`config.mk`:
```
export PLATFORM = ihp-sg13g2
export DESIGN_NAME = uart_tx_arbiter_flat
export DESIGN_NICKNAME = d
export VERILOG_FILES = /design/src/rtl/uart_tx_arbiter_if.sv /design/src/rtl/uart_tx_arbiter.sv /design/src/flat_wrapper.sv
export SDC_FILE = /design/constraint.sdc
export NUM_CORES = 1
export LEC_CHECK = 0
export ABC_AREA = 1
export BUFFER_PORTS_ARGS = -buffer_cell sg13g2_buf_2
export CAP_MARGIN = 20
export CORE_MARGIN = 35
export CORE_UTILIZATION = 40
export CTS_CLUSTER_SIZE = 7
export DETAILED_ROUTE_END_ITERATION = 16
export PLACE_DENSITY = 0.67
export SLEW_MARGIN = 40
export SYNTH_ARGS = -nofsm -noshare
export SYNTH_HDL_FRONTEND = slang
export SYNTH_SLANG_ARGS = --single-unit
```
`constraint.sdc`:
```
create_clock -name clk -period 1.05 [get_ports clk]
set_input_delay 0.21 -clock clk [delete_from_list [all_inputs] [get_ports clk]]
set_output_delay 0.21 -clock clk [all_outputs]
set_load 0.005 [all_outputs]
```
`src/rtl/uart_tx_arbiter_if.sv`:
```
// uart_tx_arbiter_if: requester-side and TX-FIFO-side signals of the UART
// transmit arbiter. The slave modport is the arbiter; the master modport is
// the environment that owns the requesters and the TX FIFO.
interface uart_tx_arbiter_if #(
    parameter int NUM_REQ = 4
);
    logic [NUM_REQ-1:0]   req;
    logic [8*NUM_REQ-1:0] req_data;
    logic [NUM_REQ-1:0]   req_last;
    logic [NUM_REQ-1:0]   ack;
    logic [NUM_REQ-1:0]   grant;
    logic                 busy;
    logic                 tx_full;
    logic [7:0]           w_data;
    logic                 wr_uart;

    modport slave (
        input  req, req_data, req_last, tx_full,
        output ack, grant, busy, w_data, wr_uart
    );

    modport master (
        output req, req_data, req_last, tx_full,
        input  ack, grant, busy, w_data, wr_uart
    );
endinterface

```
`src/rtl/uart_tx_arbiter.sv`:
```
// uart_tx_arbiter: shares the UART TX FIFO write port between NUM_REQ byte
// streams. Ownership is per packet (until a last byte or MAX_BURST bytes),
// followed by one GAP cycle before the next arbitration in IDLE.
// Build option: define UART_TX_ARB_FIXED_PRIO_EN for lowest-index-wins
// arbitration; default is round-robin starting after the previous winner.
module uart_tx_arbiter #(
    parameter int NUM_REQ   = 4,
    parameter int MAX_BURST = 16
) (
    input  logic             clk,
    input  logic             reset,
    uart_tx_arbiter_if.slave bus
);
    localparam int IW = $clog2(NUM_REQ);
    localparam int CW = $clog2(MAX_BURST + 1);

    typedef enum logic [1:0] {
        IDLE = 2'd0,
        BUSY = 2'd1,
        GAP  = 2'd2
    } state_e;

    state_e             state_q;
    logic [NUM_REQ-1:0] grant_q;
    logic [IW-1:0]      gidx_q;     // index of the current owner
    logic [CW-1:0]      cnt_q;      // bytes accepted in this grant
    logic               busy_q;
    logic [IW-1:0]      win_d;      // arbitration winner for this cycle
    logic               any_req_d;
    logic               accept_d;
    logic               release_d;

`ifdef UART_TX_ARB_FIXED_PRIO_EN
    // Fixed priority: lowest index with a pending request wins.
    always_comb begin
        win_d = '0;
        for (int i = NUM_REQ - 1; i >= 0; i--) begin
            if (bus.req[i]) win_d = IW'(i);
        end
    end
`else
    logic [IW-1:0] last_q;          // previous winner, round-robin pointer
    logic [IW:0]   cand_d;

    // Round-robin: scan last+1, last+2, ... wrapping; nearest candidate wins,
    // so the loop runs far-to-near and the final hit is kept.
    always_comb begin
        win_d  = '0;
        cand_d = '0;
        for (int k = NUM_REQ; k >= 1; k--) begin
            cand_d = {1'b0, last_q} + (IW+1)'(k);
            if (cand_d >= (IW+1)'(NUM_REQ)) cand_d = cand_d - (IW+1)'(NUM_REQ);
            if (bus.req[cand_d[IW-1:0]]) win_d = cand_d[IW-1:0];
        end
    end
`endif

    // Write-port datapath: owner's byte goes straight to the FIFO; accept
    // happens only while the owner offers data and the FIFO has room.
    always_comb begin
        any_req_d   = |bus.req;
        accept_d    = busy_q & bus.req[gidx_q] & ~bus.tx_full & ~reset;
        release_d   = accept_d &
                      (bus.req_last[gidx_q] | (cnt_q == CW'(MAX_BURST - 1)));
        bus.ack     = '0;
        bus.wr_uart = accept_d;
        bus.w_data  = '0;
        if (busy_q && !reset) bus.w_data = bus.req_data[{gidx_q, 3'b000} +: 8];
        if (accept_d) bus.ack[gidx_q] = 1'b1;
    end

    assign bus.grant = grant_q;
    assign bus.busy  = busy_q;

    // Ownership FSM: IDLE arbitrates, BUSY counts accepted bytes until
    // release, GAP forces one dead cycle between owners.
    always_ff @(posedge clk or posedge reset) begin
        if (reset) begin
            state_q <= IDLE;
            grant_q <= '0;
            gidx_q  <= '0;
            cnt_q   <= '0;
            busy_q  <= 1'b0;
`ifndef UART_TX_ARB_FIXED_PRIO_EN
            last_q  <= IW'(NUM_REQ - 1);
`endif
        end else begin
            case (state_q)
                IDLE: begin
                    if (any_req_d) begin
                        state_q <= BUSY;
                        grant_q <= NUM_REQ'(1) << win_d;
                        gidx_q  <= win_d;
                        cnt_q   <= '0;
                        busy_q  <= 1'b1;
`ifndef UART_TX_ARB_FIXED_PRIO_EN
                        last_q  <= win_d;
`endif
                    end
                end
                BUSY: begin
                    if (release_d) begin
                        state_q <= GAP;
                        grant_q <= '0;
                        cnt_q   <= '0;
                        busy_q  <= 1'b0;
                    end else if (accept_d) begin
                        cnt_q <= cnt_q + 1'b1;
                    end
                end
                GAP: begin
                    state_q <= IDLE;
                end
                default: begin
                    state_q <= IDLE;
                    grant_q <= '0;
                    busy_q  <= 1'b0;
                end
            endcase
        end
    end
endmodule

```
`src/flat_wrapper.sv`:
```
// flat-port wrapper written by rule: the top's interface ports become plain ports
module uart_tx_arbiter_flat 
#(
    parameter int NUM_REQ   = 4,
    parameter int MAX_BURST = 16
)
  (clk, reset, bus_req, bus_req_data, bus_req_last, bus_tx_full, bus_ack, bus_grant, bus_busy, bus_w_data, bus_wr_uart);
  uart_tx_arbiter_if #(.NUM_REQ(NUM_REQ)) bus_i ();
  input  logic clk;
  input  logic reset;
  input wire logic [$bits(bus_i.req)-1:0] bus_req;
  input wire logic [$bits(bus_i.req_data)-1:0] bus_req_data;
  input wire logic [$bits(bus_i.req_last)-1:0] bus_req_last;
  input wire logic [$bits(bus_i.tx_full)-1:0] bus_tx_full;
  output wire logic [$bits(bus_i.ack)-1:0] bus_ack;
  output wire logic [$bits(bus_i.grant)-1:0] bus_grant;
  output wire logic [$bits(bus_i.busy)-1:0] bus_busy;
  output wire logic [$bits(bus_i.w_data)-1:0] bus_w_data;
  output wire logic [$bits(bus_i.wr_uart)-1:0] bus_wr_uart;
  assign bus_i.req = bus_req;
  assign bus_i.req_data = bus_req_data;
  assign bus_i.req_last = bus_req_last;
  assign bus_i.tx_full = bus_tx_full;
  assign bus_ack = bus_i.ack;
  assign bus_grant = bus_i.grant;
  assign bus_busy = bus_i.busy;
  assign bus_w_data = bus_i.w_data;
  assign bus_wr_uart = bus_i.wr_uart;
  uart_tx_arbiter #(.NUM_REQ(NUM_REQ), .MAX_BURST(MAX_BURST)) u_core (.clk(clk), .reset(reset), .bus(bus_i));
endmodule
```
==> impl_metrics.csv, run 1 <==
group,metric,value,unit
outcome,status,"finished, violations left",
outcome,violated_checks,"setup timing",
detailed_routing,firstDrtPassIters,4,
timing,clock_skew,0.00110,ns
final_layout,mostFrequentLayoutCell,"sg13g2_buf_2",
timing,postLayoutSetupSlackWorst,-0.155,ns
setup_path,setup.reg_to_reg.worst_slack,-0.14,ns
power,p_per_area,1040,nW/um2
detailed_routing,detail_route.iter0.violations,73,
setup_path,critical_path.most_common_cell,"sg13g2_nor2_2",
setup_path,worst_setup_path_start_kind,"register",
logic_synthesis,synth_comb_area_leader,"simple AND/OR/NAND/NOR gates",
global_routing,antenna_found_initial,0,
logic_synthesis,muxShareOfSynthArea,0,%
timing,setup_viol_count_final,23,
logic_synthesis,synth.yosys.warnings,1,
final_layout,final.fill_count,272,
logic_synthesis,synth_area,2210,um2
worst_hold_path,worstHoldPathCells,2,
worst_hold_path,worstHoldPathType,"register to register",
clock_tree,cts_tree,"done",
job,drv.max_cap_violation_count,0,
final_layout,post_route_cells_drive_above_1_share,43.3,%
power,power_switching,1200,uW
setup_path,timing.critical_path.max_delay_family,"simple AND/OR/NAND/NOR gates",
logic_synthesis,synth.avg_cell_area,12.1,um2
power,worst_ir_drop_vdd,0.0142,V
floorplanning,fp-row-count,18,
floorplanning,floorplan.die_area,20800,um2
logic_synthesis,synth_xor_area_share,1.32,%
setup_path,r2r.worst_path.cells,13,
logic_synthesis,synth_compound_gate_area_share,15.5,%
clock_tree,clock_tree_buffer_depth,2,
worst_hold_path,worst_hold_startpoint,"u_core.cnt_q[4]$_DFFE_PP0P_",
global_routing,grt_pass1_wl,9630,um
floorplanning,fp.dieH,144,um
global_routing,pin_count_of_the_biggest_net_entering_global_routing,9,
timing,max_clock_freq,830,MHz
clock_tree,worst_skew_pair_latency,0.18,ns
floorplanning,floorplan.initialDensity,43.9,%
global_routing,global_route.overflow_total,0,
setup_path,timing.rr.start,"u_core.gidx_q[0]$_DFFE_PP0P_",
clock_tree,clock_sink_count,16,
setup_path,worst-path-max-fanout,4,
global_routing,globalRouteTotalUtil,4.12,%
power,portion_of_total_power_attributed_to_sequential_cells,37.4,%
timing,finalSetupTns,-2.38,ns
placed_design,detailedPlacementHpwl,5550,um
detailed_routing,number_of_routed_nets_with_antenna_violations,0,
floorplanning,top_level_ports,61,
floorplanning,dieWidth,144,um
setup_path,highest_delay_cell_along_the_critical_path,"sg13g2_dfrbpq_2",
floorplanning,core-area,5030,um2
detailed_routing,vias,1419,
timing,slew_viol_final,0,
clock_tree,clkTransAtPathRegs,0.03,ns
timing,timing.final.crit_share,115,%
power,share_clk_of_total_power,8.9,%
placed_design,post-place-cells,275,
timing,max_slew.worst_pin.slew,0.199,ns
final_layout,final_cell_count_no_fill,291,
timing,drv_fanout,0,
power,netSwitchingFraction,35.0,%
detailed_routing,route.detailed.wl_per_inst,22.5,um
final_layout,nets,336,
detailed_routing,route.detailed.vias_per_inst,4.88,
clock_tree,cts-buffers-inserted,5,
power,p_int,2220,uW
global_routing,via_count_of_the_first_global_routing_pass,1471,
worst_hold_path,min_delay_worst_endpoint,"u_core.cnt_q[4]$_DFFE_PP0P_",
final_layout,mostFrequentLayoutCells,"70 x sg13g2_buf_2, 33 x sg13g2_nand2_1, 32 x sg13g2_buf_1, 22 x sg13g2_nand2_2",
final_layout,n_antenna_cell,0,
detailed_routing,wl,6550,um
timing,layout_min_cycle_time,1.20,ns
logic_synthesis,postSynthRegisterBits,16,
setup_path,required,0.84,ns
final_layout,syn_to_final_growth,49.5,%
clock_tree,h-tree-depth,2,
floorplanning,tap_cell_instance_count,0,
setup_path,critical_path.reg2reg.endpoint,"u_core.bus.grant[3]$_DFFE_PP0P_",
logic_synthesis,area_share_of_and_or_nand_nor_cells_after_synthesis,38.0,%
power,share_comb_of_total_power,53.7,%
placed_design,place.port_buffers,60,
setup_path,crit_path_end_kind,"output pin",
setup_path,crit_start,"u_core.gidx_q[0]$_DFFE_PP0P_",
power,leak,0.130,uW
timing,final-hold-violation-count,0,
setup_path,critical_path_class,"register to output pin",
logic_synthesis,mapped_nets,225,
timing,grt_setup_unrepaired,"yes",
setup_path,critPathMaxStageDelay,0.21,ns
setup_path,cp_cell_sequence,"nor2_2 -> buf_1 -> nand2_1 -> nand2_1 -> nor2_2 -> nor2_2 -> inv_2 -> nor2_1 -> buf_2",
setup_path,worst-path-buf-inv,3,
timing,worst_slew_margin_rel,92.1,%
detailed_routing,drc,0,
logic_synthesis,cell_count_after_synthesis,182,
logic_synthesis,synth_sequential_area_ratio,35.5,%
logic_synthesis,synth_cell_type_count,24,
setup_path,worstPathArrival,0.99,ns
placed_design,gp_congestion,0.597,
clock_tree,clock_tree.root_cell,"sg13g2_buf_4",
## worst max path at each step
stage                                      end  slack, ns  cells after the start
2_1_floorplan  u_core.bus.grant[0]$_DFFE_PP0P_      0.004                     10
3_3_place_gp   u_core.bus.grant[3]$_DFFE_PP0P_      -0.08                     10
3_5_place_dp   u_core.bus.grant[3]$_DFFE_PP0P_      -0.07                     10
4_1_cts                          bus_w_data[3]      -0.12                      8
5_1_grt                             bus_ack[0]      -0.23                      9
6_report                            bus_ack[3]      -0.15                      9
## power by group through the flow
stage	combinational (uW)	clock [uW]	sequential [uW]
6_report	1830	306	1280
3_5_place_dp	1550	0	1270
3_3_place_gp	1540	0	1270
2_1_floorplan	973	0	1250
4_1_cts	1690	316	1270
5_1_grt	2040	343	1300
## flip-flops by register name (all words and copies together), names as in the netlist
signal and cells:
u_core.bus.busy 1, u_core.bus.grant 4, u_core.cnt_q 5, u_core.gidx_q 2, u_core.last_q 2, u_core.state_q 2
## cell families after synthesis
logic type | count (synthesis)
and+or+nand+nor | 103
AOI/OAI and AO/OA | 32
DFF | 16
buffers and inverters | 29
xor gates and xnor gates | 2
## per-stage QoR
stage	power [uW]	hold slack (ns)	utilization [%]	worst slack (ns)	area (um2)
after global routing	3680	0.286	65.6	-0.228	3300
after detailed placement	2820	0.265	59.4	-0.0725	2990
final	3420	0.268	65.6	-0.155	3300
after floorplan	2220	0.243	-	0.00417	2210
after global placement	2810	0.257	59.4	-0.0770	2990
after CTS	3280	0.275	63.1	-0.119	3170
## cells in the mapped netlist
cell / count / share of area [%]
sg13g2_nand2b_2: 1 / 0.66
sg13g2_o21ai_1: 15 / 6.2
sg13g2_xnor2_1: 2 / 1.3
sg13g2_a21o_1: 2 / 1.2
sg13g2_and2_1: 1 / 0.41
sg13g2_buf_8: 2 / 2.1
sg13g2_dfrbpq_1: 16 / 36
sg13g2_or2_1: 1 / 0.41
sg13g2_nand2b_1: 1 / 0.41
sg13g2_nand2_1: 49 / 16
sg13g2_nor3_2: 1 / 0.74
sg13g2_nor3_1: 2 / 0.82
sg13g2_nor2_2: 3 / 1.5
sg13g2_inv_4: 3 / 1.5
sg13g2_nor2b_1: 5 / 2.1
sg13g2_nand2_2: 6 / 3.0
sg13g2_a21oi_1: 6 / 2.5
sg13g2_a221oi_1: 8 / 5.3
sg13g2_a22oi_1: 1 / 0.49
sg13g2_nor2_1: 22 / 7.2
sg13g2_inv_2: 1 / 0.33
sg13g2_inv_1: 23 / 5.7
sg13g2_nand3_1: 10 / 4.1
sg13g2_nand3b_1: 1 / 0.58
## timing repair
item / 4_1_cts / 5_1_grt
hold buffers: 0 / 0
pin swaps: 6 / 12
setup buffers: 6 / 5
hold endpoints to repair: 0 / 0
endpoints found under the setup margin: 23 / 28
gates resized for setup: 20 / 21
## layer usage
metal | wire (um) | global-route usage (%) | up-vias | part of all wire [%]
Metal3 | 3520 | 8.26 | 6 | 54
Metal2 | 3010 | 8.16 | 597 | 46
Metal5 | 0 | 0 | - | 0
Metal1 | - | - | 816 | -
Metal4 | 28 | 0 | 0 | 0.43
## cell type report
class	instances	area (um2)	share of cell area [%]
multi-input cells	137	1310	39.7
repair buffers	106	953	28.9
flip-flops and latches	16	789	23.9
inverters	27	176	5.34
clock buffers	5	72.6	2.20
## worst register-to-register path, stage by stage, from the launching register on
cell,delay (ns)
sg13g2_dfrbpq_2,0.21
sg13g2_nor2_2,0.09
sg13g2_buf_1,0.08
sg13g2_nand2_1,0.05
sg13g2_nand2_1,0.05
sg13g2_nor2_2,0.04
sg13g2_nor2_2,0.08
sg13g2_buf_2,0.10
sg13g2_nand2_2,0.05
sg13g2_nand2_2,0.05
sg13g2_nand2_2,0.09
sg13g2_buf_1,0.10
sg13g2_nand2_2,0.03
sg13g2_o21ai_1,0.05
(Power assumes the default switching activity.)
==> inputs of run 2 (changes only) <==
==> constraint.sdc (replaced) <==
create_clock -name clk -period 1.05 [get_ports clk]
set_input_delay 0.315 -clock clk [delete_from_list [all_inputs] [get_ports clk]]
set_output_delay 0.315 -clock clk [all_outputs]
set_load 0.005 [all_outputs]
==> run 2 against run 1 <==
  * The flow still finishes with violations (setup timing)
  * Utilization increased by 0.87 points
  * Die area unchanged
  * Sequential share of layout area decreased by 0.31 points
  * Count of clock-buffer cells in the layout unchanged
  * Setup slack got worse by 0.077 ns
  * Sequential power about the same
  * Clock power about the same
  * Critical endpoint is now bus_ack[0]
  * Maximum frequency decreased by 6.0%
  * Cell count increased by 1.4%
==> impl_metrics.csv, run 2 (synthesized netlist as in run 1, its figures left out) <==
group,metric,value,unit
outcome,status,"finished, violations left",
outcome,violated_checks,"setup timing",
timing,timing.final.crit_share,122,%
global_routing,via_count_of_the_first_global_routing_pass,1515,
final_layout,top_reg_by_flops,"u_core.cnt_q",
placed_design,gp_congestion,0.617,
timing,final-hold-violation-count,0,
global_routing,pin_count_of_the_biggest_net_entering_global_routing,9,
job,drv.max_cap_violation_count,0,
timing,drv_fanout,0,
global_routing,antenna_found_initial,0,
detailed_routing,route.detailed.vias_per_inst,5.17,
final_layout,final.fill_count,282,
final_layout,layout.area.seq,789,um2
setup_path,cp_cell_sequence,"buf_8 -> nand3_1 -> nand2_2 -> nor2_2 -> nor2_2 -> inv_2 -> nor2b_1 -> buf_2",
setup_path,highest_delay_cell_along_the_critical_path,"sg13g2_dfrbpq_2",
setup_path,required,0.73,ns
detailed_routing,wl,6900,um
clock_tree,clock_tree.root_cell,"sg13g2_buf_4",
setup_path,critical_path_class,"register to output pin",
power,power,3450,uW
setup_path,setup.reg_to_reg.worst_slack,-0.11,ns
setup_path,worst_setup_path_start_kind,"register",
global_routing,globalRouteTotalUtil,4.24,%
power,worst_ir_drop_vdd,0.00690,V
floorplanning,core-area,5030,um2
timing,postLayoutSetupSlackWorst,-0.232,ns
floorplanning,dieWidth,144,um
setup_path,critPathMaxStageDelay,0.21,ns
clock_tree,clock_tree_buffer_depth,2,
placed_design,dp_worst_setup_slack,-0.187,ns
detailed_routing,drc,0,
detailed_routing,vias,1524,
final_layout,footprint_of_the_multi_input_gates,1300,um2
timing,slew_viol_final,0,
setup_path,worstPathArrival,0.97,ns
timing,max_slew.worst_pin.slew,0.217,ns
setup_path,worst-path-buf-inv,3,
worst_hold_path,worstHoldPathType,"register to register",
final_layout,mostFrequentLayoutCells,"69 x sg13g2_buf_2, 37 x sg13g2_buf_1, 35 x sg13g2_nand2_1, 20 x sg13g2_nand2_2, 19 x sg13g2_inv_1",
clock_tree,h-tree-depth,2,
final_layout,nets,340,
floorplanning,fp-row-count,18,
setup_path,critical_path.most_common_cell,"sg13g2_nor2_2",
clock_tree,clock_sink_count,16,
detailed_routing,route.detailed.wl_per_inst,23.4,um
final_layout,n_antenna_cell,0,
setup_path,timing.critical_path.max_delay_family,"simple AND/OR/NAND/NOR gates",
timing,max_clock_freq,780,MHz
timing,grt_setup_unrepaired,"yes",
setup_path,worst-path-max-fanout,4,
floorplanning,fp.dieH,144,um
power,leak,0.127,uW
detailed_routing,firstDrtPassIters,4,
clock_tree,worst_skew_pair_latency,0.18,ns
clock_tree,cts-buffers-inserted,5,
floorplanning,floorplan.initialDensity,43.9,%
clock_tree,cts_tree,"done",
placed_design,place.port_buffers,60,
final_layout,stdcell_area,3340,um2
detailed_routing,detail_route.iter0.violations,84,
final_layout,largest_register_ffs,5,
placed_design,placedInstanceArea,3080,um2
setup_path,crit_path_end_kind,"output pin",
floorplanning,tap_cell_instance_count,0,
floorplanning,top_level_ports,61,
floorplanning,floorplan.die_area,20800,um2
timing,clock_skew,0.00330,ns
global_routing,grt_pass1_wl,10000,um
timing,layout_min_cycle_time,1.28,ns
global_routing,global_route.overflow_total,0,
final_layout,mostFrequentLayoutCell,"sg13g2_buf_2",
timing,finalSetupTns,-3.32,ns
timing,setup_viol_count_final,25,
timing,worst_slew_margin_rel,91.3,%
power,p_per_area,1030,nW/um2
clock_tree,clkTransAtPathRegs,0.03,ns
final_layout,post_route_cells_drive_above_1_share,42.4,%
placed_design,detailedPlacementHpwl,5730,um
detailed_routing,number_of_routed_nets_with_antenna_violations,0,
final_layout,syn_to_final_growth,51.5,%
==> run 2: cell types whose count changed in the layout (fill, tap and decap cells not counted), sizes merged <==
cell / previous run / this run
buf: 111 / 115
==> run 2: worst reg2reg max path, delay by kind of cell (launching register included) <==
| family | cells | stage delay (ns) |
|---|---|---|
| and+or+nand+nor | 7 | 0.45 |
| buffers and inverters | 3 | 0.28 |
| AOI/OAI and AO/OA | 1 | 0.07 |
| DFF | 1 | 0.23 |
==> run 2: metrics by stage <==
stage | util [%] | cells | hold slack (ns)
floorplan | - | 182 | 0.243
global placement | 61.3 | 284 | 0.257
detailed placement | 61.3 | 284 | 0.257
CTS | 65.5 | 295 | 0.268
global route | 66.5 | 295 | 0.293
finish | 66.5 | 295 | 0.266
==> run 2: routing by layer <==
metal	GRT usage, %	vias up	wire, um
Metal1	-	825	-
Metal4	0	0	137
Metal3	8.54	36	3740
Metal2	8.35	663	3020
Metal5	0	-	0
==> run 2: final timing paths <==
kind,cells after the start,endpoint,from
max,8,bus_ack[0],u_core.gidx_q[0]$_DFFE_PP0P_
min,2,u_core.cnt_q[4]$_DFFE_PP0P_,u_core.cnt_q[4]$_DFFE_PP0P_
max reg2reg,11,u_core.cnt_q[2]$_DFFE_PP0P_,u_core.gidx_q[1]$_DFFE_PP0P_
min reg2reg,2,u_core.cnt_q[4]$_DFFE_PP0P_,u_core.cnt_q[4]$_DFFE_PP0P_
max in group asynchronous,4,u_core.gidx_q[0]$_DFFE_PP0P_,reset
min in group asynchronous,3,u_core.last_q[0]$_DFFE_PP1P_,reset
==> run 2: cell type report <==
| type | count | share of cell area (%) |
|---|---|---|
| clock buffers | 5 | 2.17 |
| inverters | 27 | 5.86 |
| multi-input cells | 137 | 39.0 |
| flip-flops and latches | 16 | 23.6 |
| repair buffers | 110 | 29.3 |
==> run 2: where the power goes <==
group          switching, uW  internal (uW)  total [uW]
Combinational            968            885        1850
Clock                    129            174         303
Sequential               139           1160        1290
==> run 2: what timing repair did <==
item | CTS | global route
hold buffers | 0 | 0
pin swaps | 12 | 8
setup buffers | 6 | 2
setup endpoints to repair | 26 | 28
resized for setup | 24 | 17
gates cloned | 0 | 0
==> inputs of run 3 (changes only) <==
- SKIP_LAST_GASP: unset -> 1
==> run 3 against run 2 <==
  * The run still ends with setup timing unresolved
  * Global-route usage stayed put
  * First-iteration DRC count is 4.8% lower
  * Maximum frequency stayed put
  * Wire length hardly changed
  * Power hardly changed
  * Worst hold slack hardly changed
  * Register-to-register slack hardly changed
  * Setup slack stayed put
  * Utilization hardly changed
  * Die area stayed put
  * Critical path type unchanged
  * Largest power group unchanged
==> impl_metrics.csv, run 3 (synthesized netlist as in run 1, its figures left out) <==
group,metric,value,unit
final_layout,syn_to_final_growth,51.4,%
final_layout,largest_register_ffs,5,
final_layout,top_reg_by_flops,"u_core.cnt_q",
global_routing,grt_busiest_layer,"Metal3",
timing,setup_viol_count_final,25,
power,power_switching,1240,uW
global_routing,globalRouteTotalUtil,4.24,%
worst_hold_path,worst_hold_startpoint,"u_core.cnt_q[4]$_DFFE_PP0P_",
detailed_routing,firstDrtPassIters,4,
outcome,violated_checks,"setup timing",
timing,max_slew.worst_pin.slew,0.217,ns
detailed_routing,detail_route.iter0.violations,80,
setup_path,worst-path-max-fanout,4,
final_layout,final.fill_count,283,
power,leak,0.127,uW
final_layout,n_antenna_cell,0,
worst_hold_path,min_delay_worst_endpoint,"u_core.cnt_q[4]$_DFFE_PP0P_",
power,power,3450,uW
global_routing,globalRoutemetal4Util,0,%
clock_tree,cts-buffers-inserted,5,
detailed_routing,vias,1525,
final_layout,mostFrequentLayoutCells,"68 x sg13g2_buf_2, 38 x sg13g2_buf_1, 35 x sg13g2_nand2_1, 20 x sg13g2_nand2_2, 19 x sg13g2_inv_1",
detailed_routing,wl,6900,um
detailed_routing,route.detailed.wl_per_inst,23.4,um
floorplanning,core-area,5030,um2
timing,fin_hold_ws,0.266,ns
timing,timing.final.crit_share,122,%
global_routing,antenna_found_initial,0,
setup_path,crit_start,"u_core.gidx_q[0]$_DFFE_PP0P_",
clock_tree,worst_skew_pair_latency,0.18,ns
setup_path,setup.reg_to_reg.worst_slack,-0.11,ns
power,worst_ir_drop_vdd,0.00706,V
setup_path,r2r.worst_path.cells,11,
global_routing,global_route.overflow_total,0,
clock_tree,cts_tree,"done",
floorplanning,fp.dieH,144,um
final_layout,mostFrequentLayoutCell,"sg13g2_buf_2",
timing,clock_skew,0.00330,ns
timing,postLayoutSetupSlackWorst,-0.232,ns
detailed_routing,drc,0,
floorplanning,fp-row-count,18,
setup_path,worstPathArrival,0.97,ns
clock_tree,clock_tree.root_cell,"sg13g2_buf_4",
final_layout,post-route-util,66.4,%
job,drv.max_cap_violation_count,0,
timing,slew_viol_final,0,
setup_path,crit_path_end_kind,"output pin",
placed_design,detailedPlacementHpwl,5730,um
clock_tree,clock_sink_count,16,
global_routing,pin_count_of_the_biggest_net_entering_global_routing,9,
global_routing,grt_pass1_wl,10000,um
placed_design,place.port_buffers,60,
placed_design,dp_worst_setup_slack,-0.187,ns
setup_path,timing.rr.start,"u_core.gidx_q[1]$_DFFE_PP0P_",
global_routing,use_metal2,8.35,%
worst_hold_path,worstHoldPathType,"register to register",
floorplanning,dieWidth,144,um
timing,max_clock_freq,780,MHz
floorplanning,top_level_ports,61,
global_routing,via_count_of_the_first_global_routing_pass,1515,
setup_path,critical_path_class,"register to output pin",
setup_path,critical_path.reg2reg.endpoint,"u_core.cnt_q[2]$_DFFE_PP0P_",
power,share_clk_of_total_power,8.8,%
detailed_routing,number_of_routed_nets_with_antenna_violations,0,
floorplanning,tap_cell_instance_count,0,
global_routing,grt_use_metal3,8.54,%
timing,worst_slew_margin_rel,91.4,%
timing,grt_setup_unrepaired,"yes",
clock_tree,h-tree-depth,2,
clock_tree,clock_tree_buffer_depth,2,
placed_design,gp_congestion,0.617,
power,netSwitchingFraction,35.9,%
power,p_per_area,1030,nW/um2
floorplanning,floorplan.initialDensity,43.9,%
power,p_int,2210,uW
setup_path,worst_setup_path_start_kind,"register",
power,share_comb_of_total_power,53.7,%
floorplanning,floorplan.die_area,20800,um2
clock_tree,cts.hold.buffers_added,0,
outcome,status,"finished, violations left",
final_layout,post_route_cells_drive_above_1_share,42.0,%
timing,drv_fanout,0,
worst_hold_path,worstHoldPathCells,2,
final_layout,layout.area.seq,789,um2
final_layout,nets,340,
clock_tree,clkTransAtPathRegs,0.03,ns
setup_path,required,0.73,ns
final_layout,footprint_of_the_multi_input_gates,1300,um2
detailed_routing,route.detailed.vias_per_inst,5.17,
timing,final-hold-violation-count,0,
power,portion_of_total_power_attributed_to_sequential_cells,37.5,%
timing,layout_min_cycle_time,1.28,ns
run 3: changes by cell type in the layout (fill, tap and decap cells not counted):
cell	change
sg13g2_buf_1	+1
sg13g2_buf_2	-1
run 3: layout make-up:
cell class / instances / share of cell area (%)
multi-input cells: 137 / 39.1
repair buffers: 110 / 29.3
flip-flops and latches: 16 / 23.6
inverters: 27 / 5.87
clock buffers: 5 / 2.17
run 3: worst max-delay path by stage:
stage / to / slack [ns] / cells past startpoint
2_1_floorplan: u_core.bus.grant[0]$_DFFE_PP0P_ / -0.06 / 10
3_3_place_gp: bus_ack[2] / -0.17 / 8
3_5_place_dp: bus_ack[1] / -0.19 / 8
4_1_cts: bus_w_data[3] / -0.22 / 8
5_1_grt: bus_w_data[7] / -0.32 / 7
6_report: bus_ack[0] / -0.23 / 8
run 3: critical path, cell delays in order (launching register included):
cell and delay [ns]:
sg13g2_dfrbpq_2 0.21, sg13g2_buf_8 0.08, sg13g2_nand3_1 0.08, sg13g2_nand2_2 0.05, sg13g2_nor2_2 0.04, sg13g2_nor2_2 0.10
sg13g2_inv_2 0.07, sg13g2_nor2b_1 0.06, sg13g2_buf_2 0.09
run 3: metrics by stage:
| stage | TNS (ns) | std cells | area, um2 |
|---|---|---|---|
| final | -3.32 | 295 | 3340 |
| after global placement | -3.42 | 284 | 3080 |
| after global routing | -5.66 | 295 | 3340 |
| after floorplan | -0.476 | 182 | 2240 |
| after CTS | -3.95 | 295 | 3290 |
| after detailed placement | -3.83 | 284 | 3080 |
run 3: layer usage:
metal | up-vias | wire, um
Metal4 | 0 | 137
Metal5 | - | 0
Metal1 | 826 | -
Metal3 | 36 | 3740
Metal2 | 663 | 3020
run 3: power groups by stage:
stage / sequential [uW] / combinational [uW] / clock, uW
global placement: 1280 / 1590 / 0
CTS: 1290 / 1790 / 310
detailed placement: 1280 / 1600 / 0
global route: 1310 / 2060 / 329
floorplan: 1250 / 978 / 0
finish: 1290 / 1850 / 303
run 3: timing repair:
item	CTS	global route
setup endpoints to repair	26	28
resized for setup	23	17
hold endpoints to repair	0	0
setup buffers	6	2
pin swaps	12	8
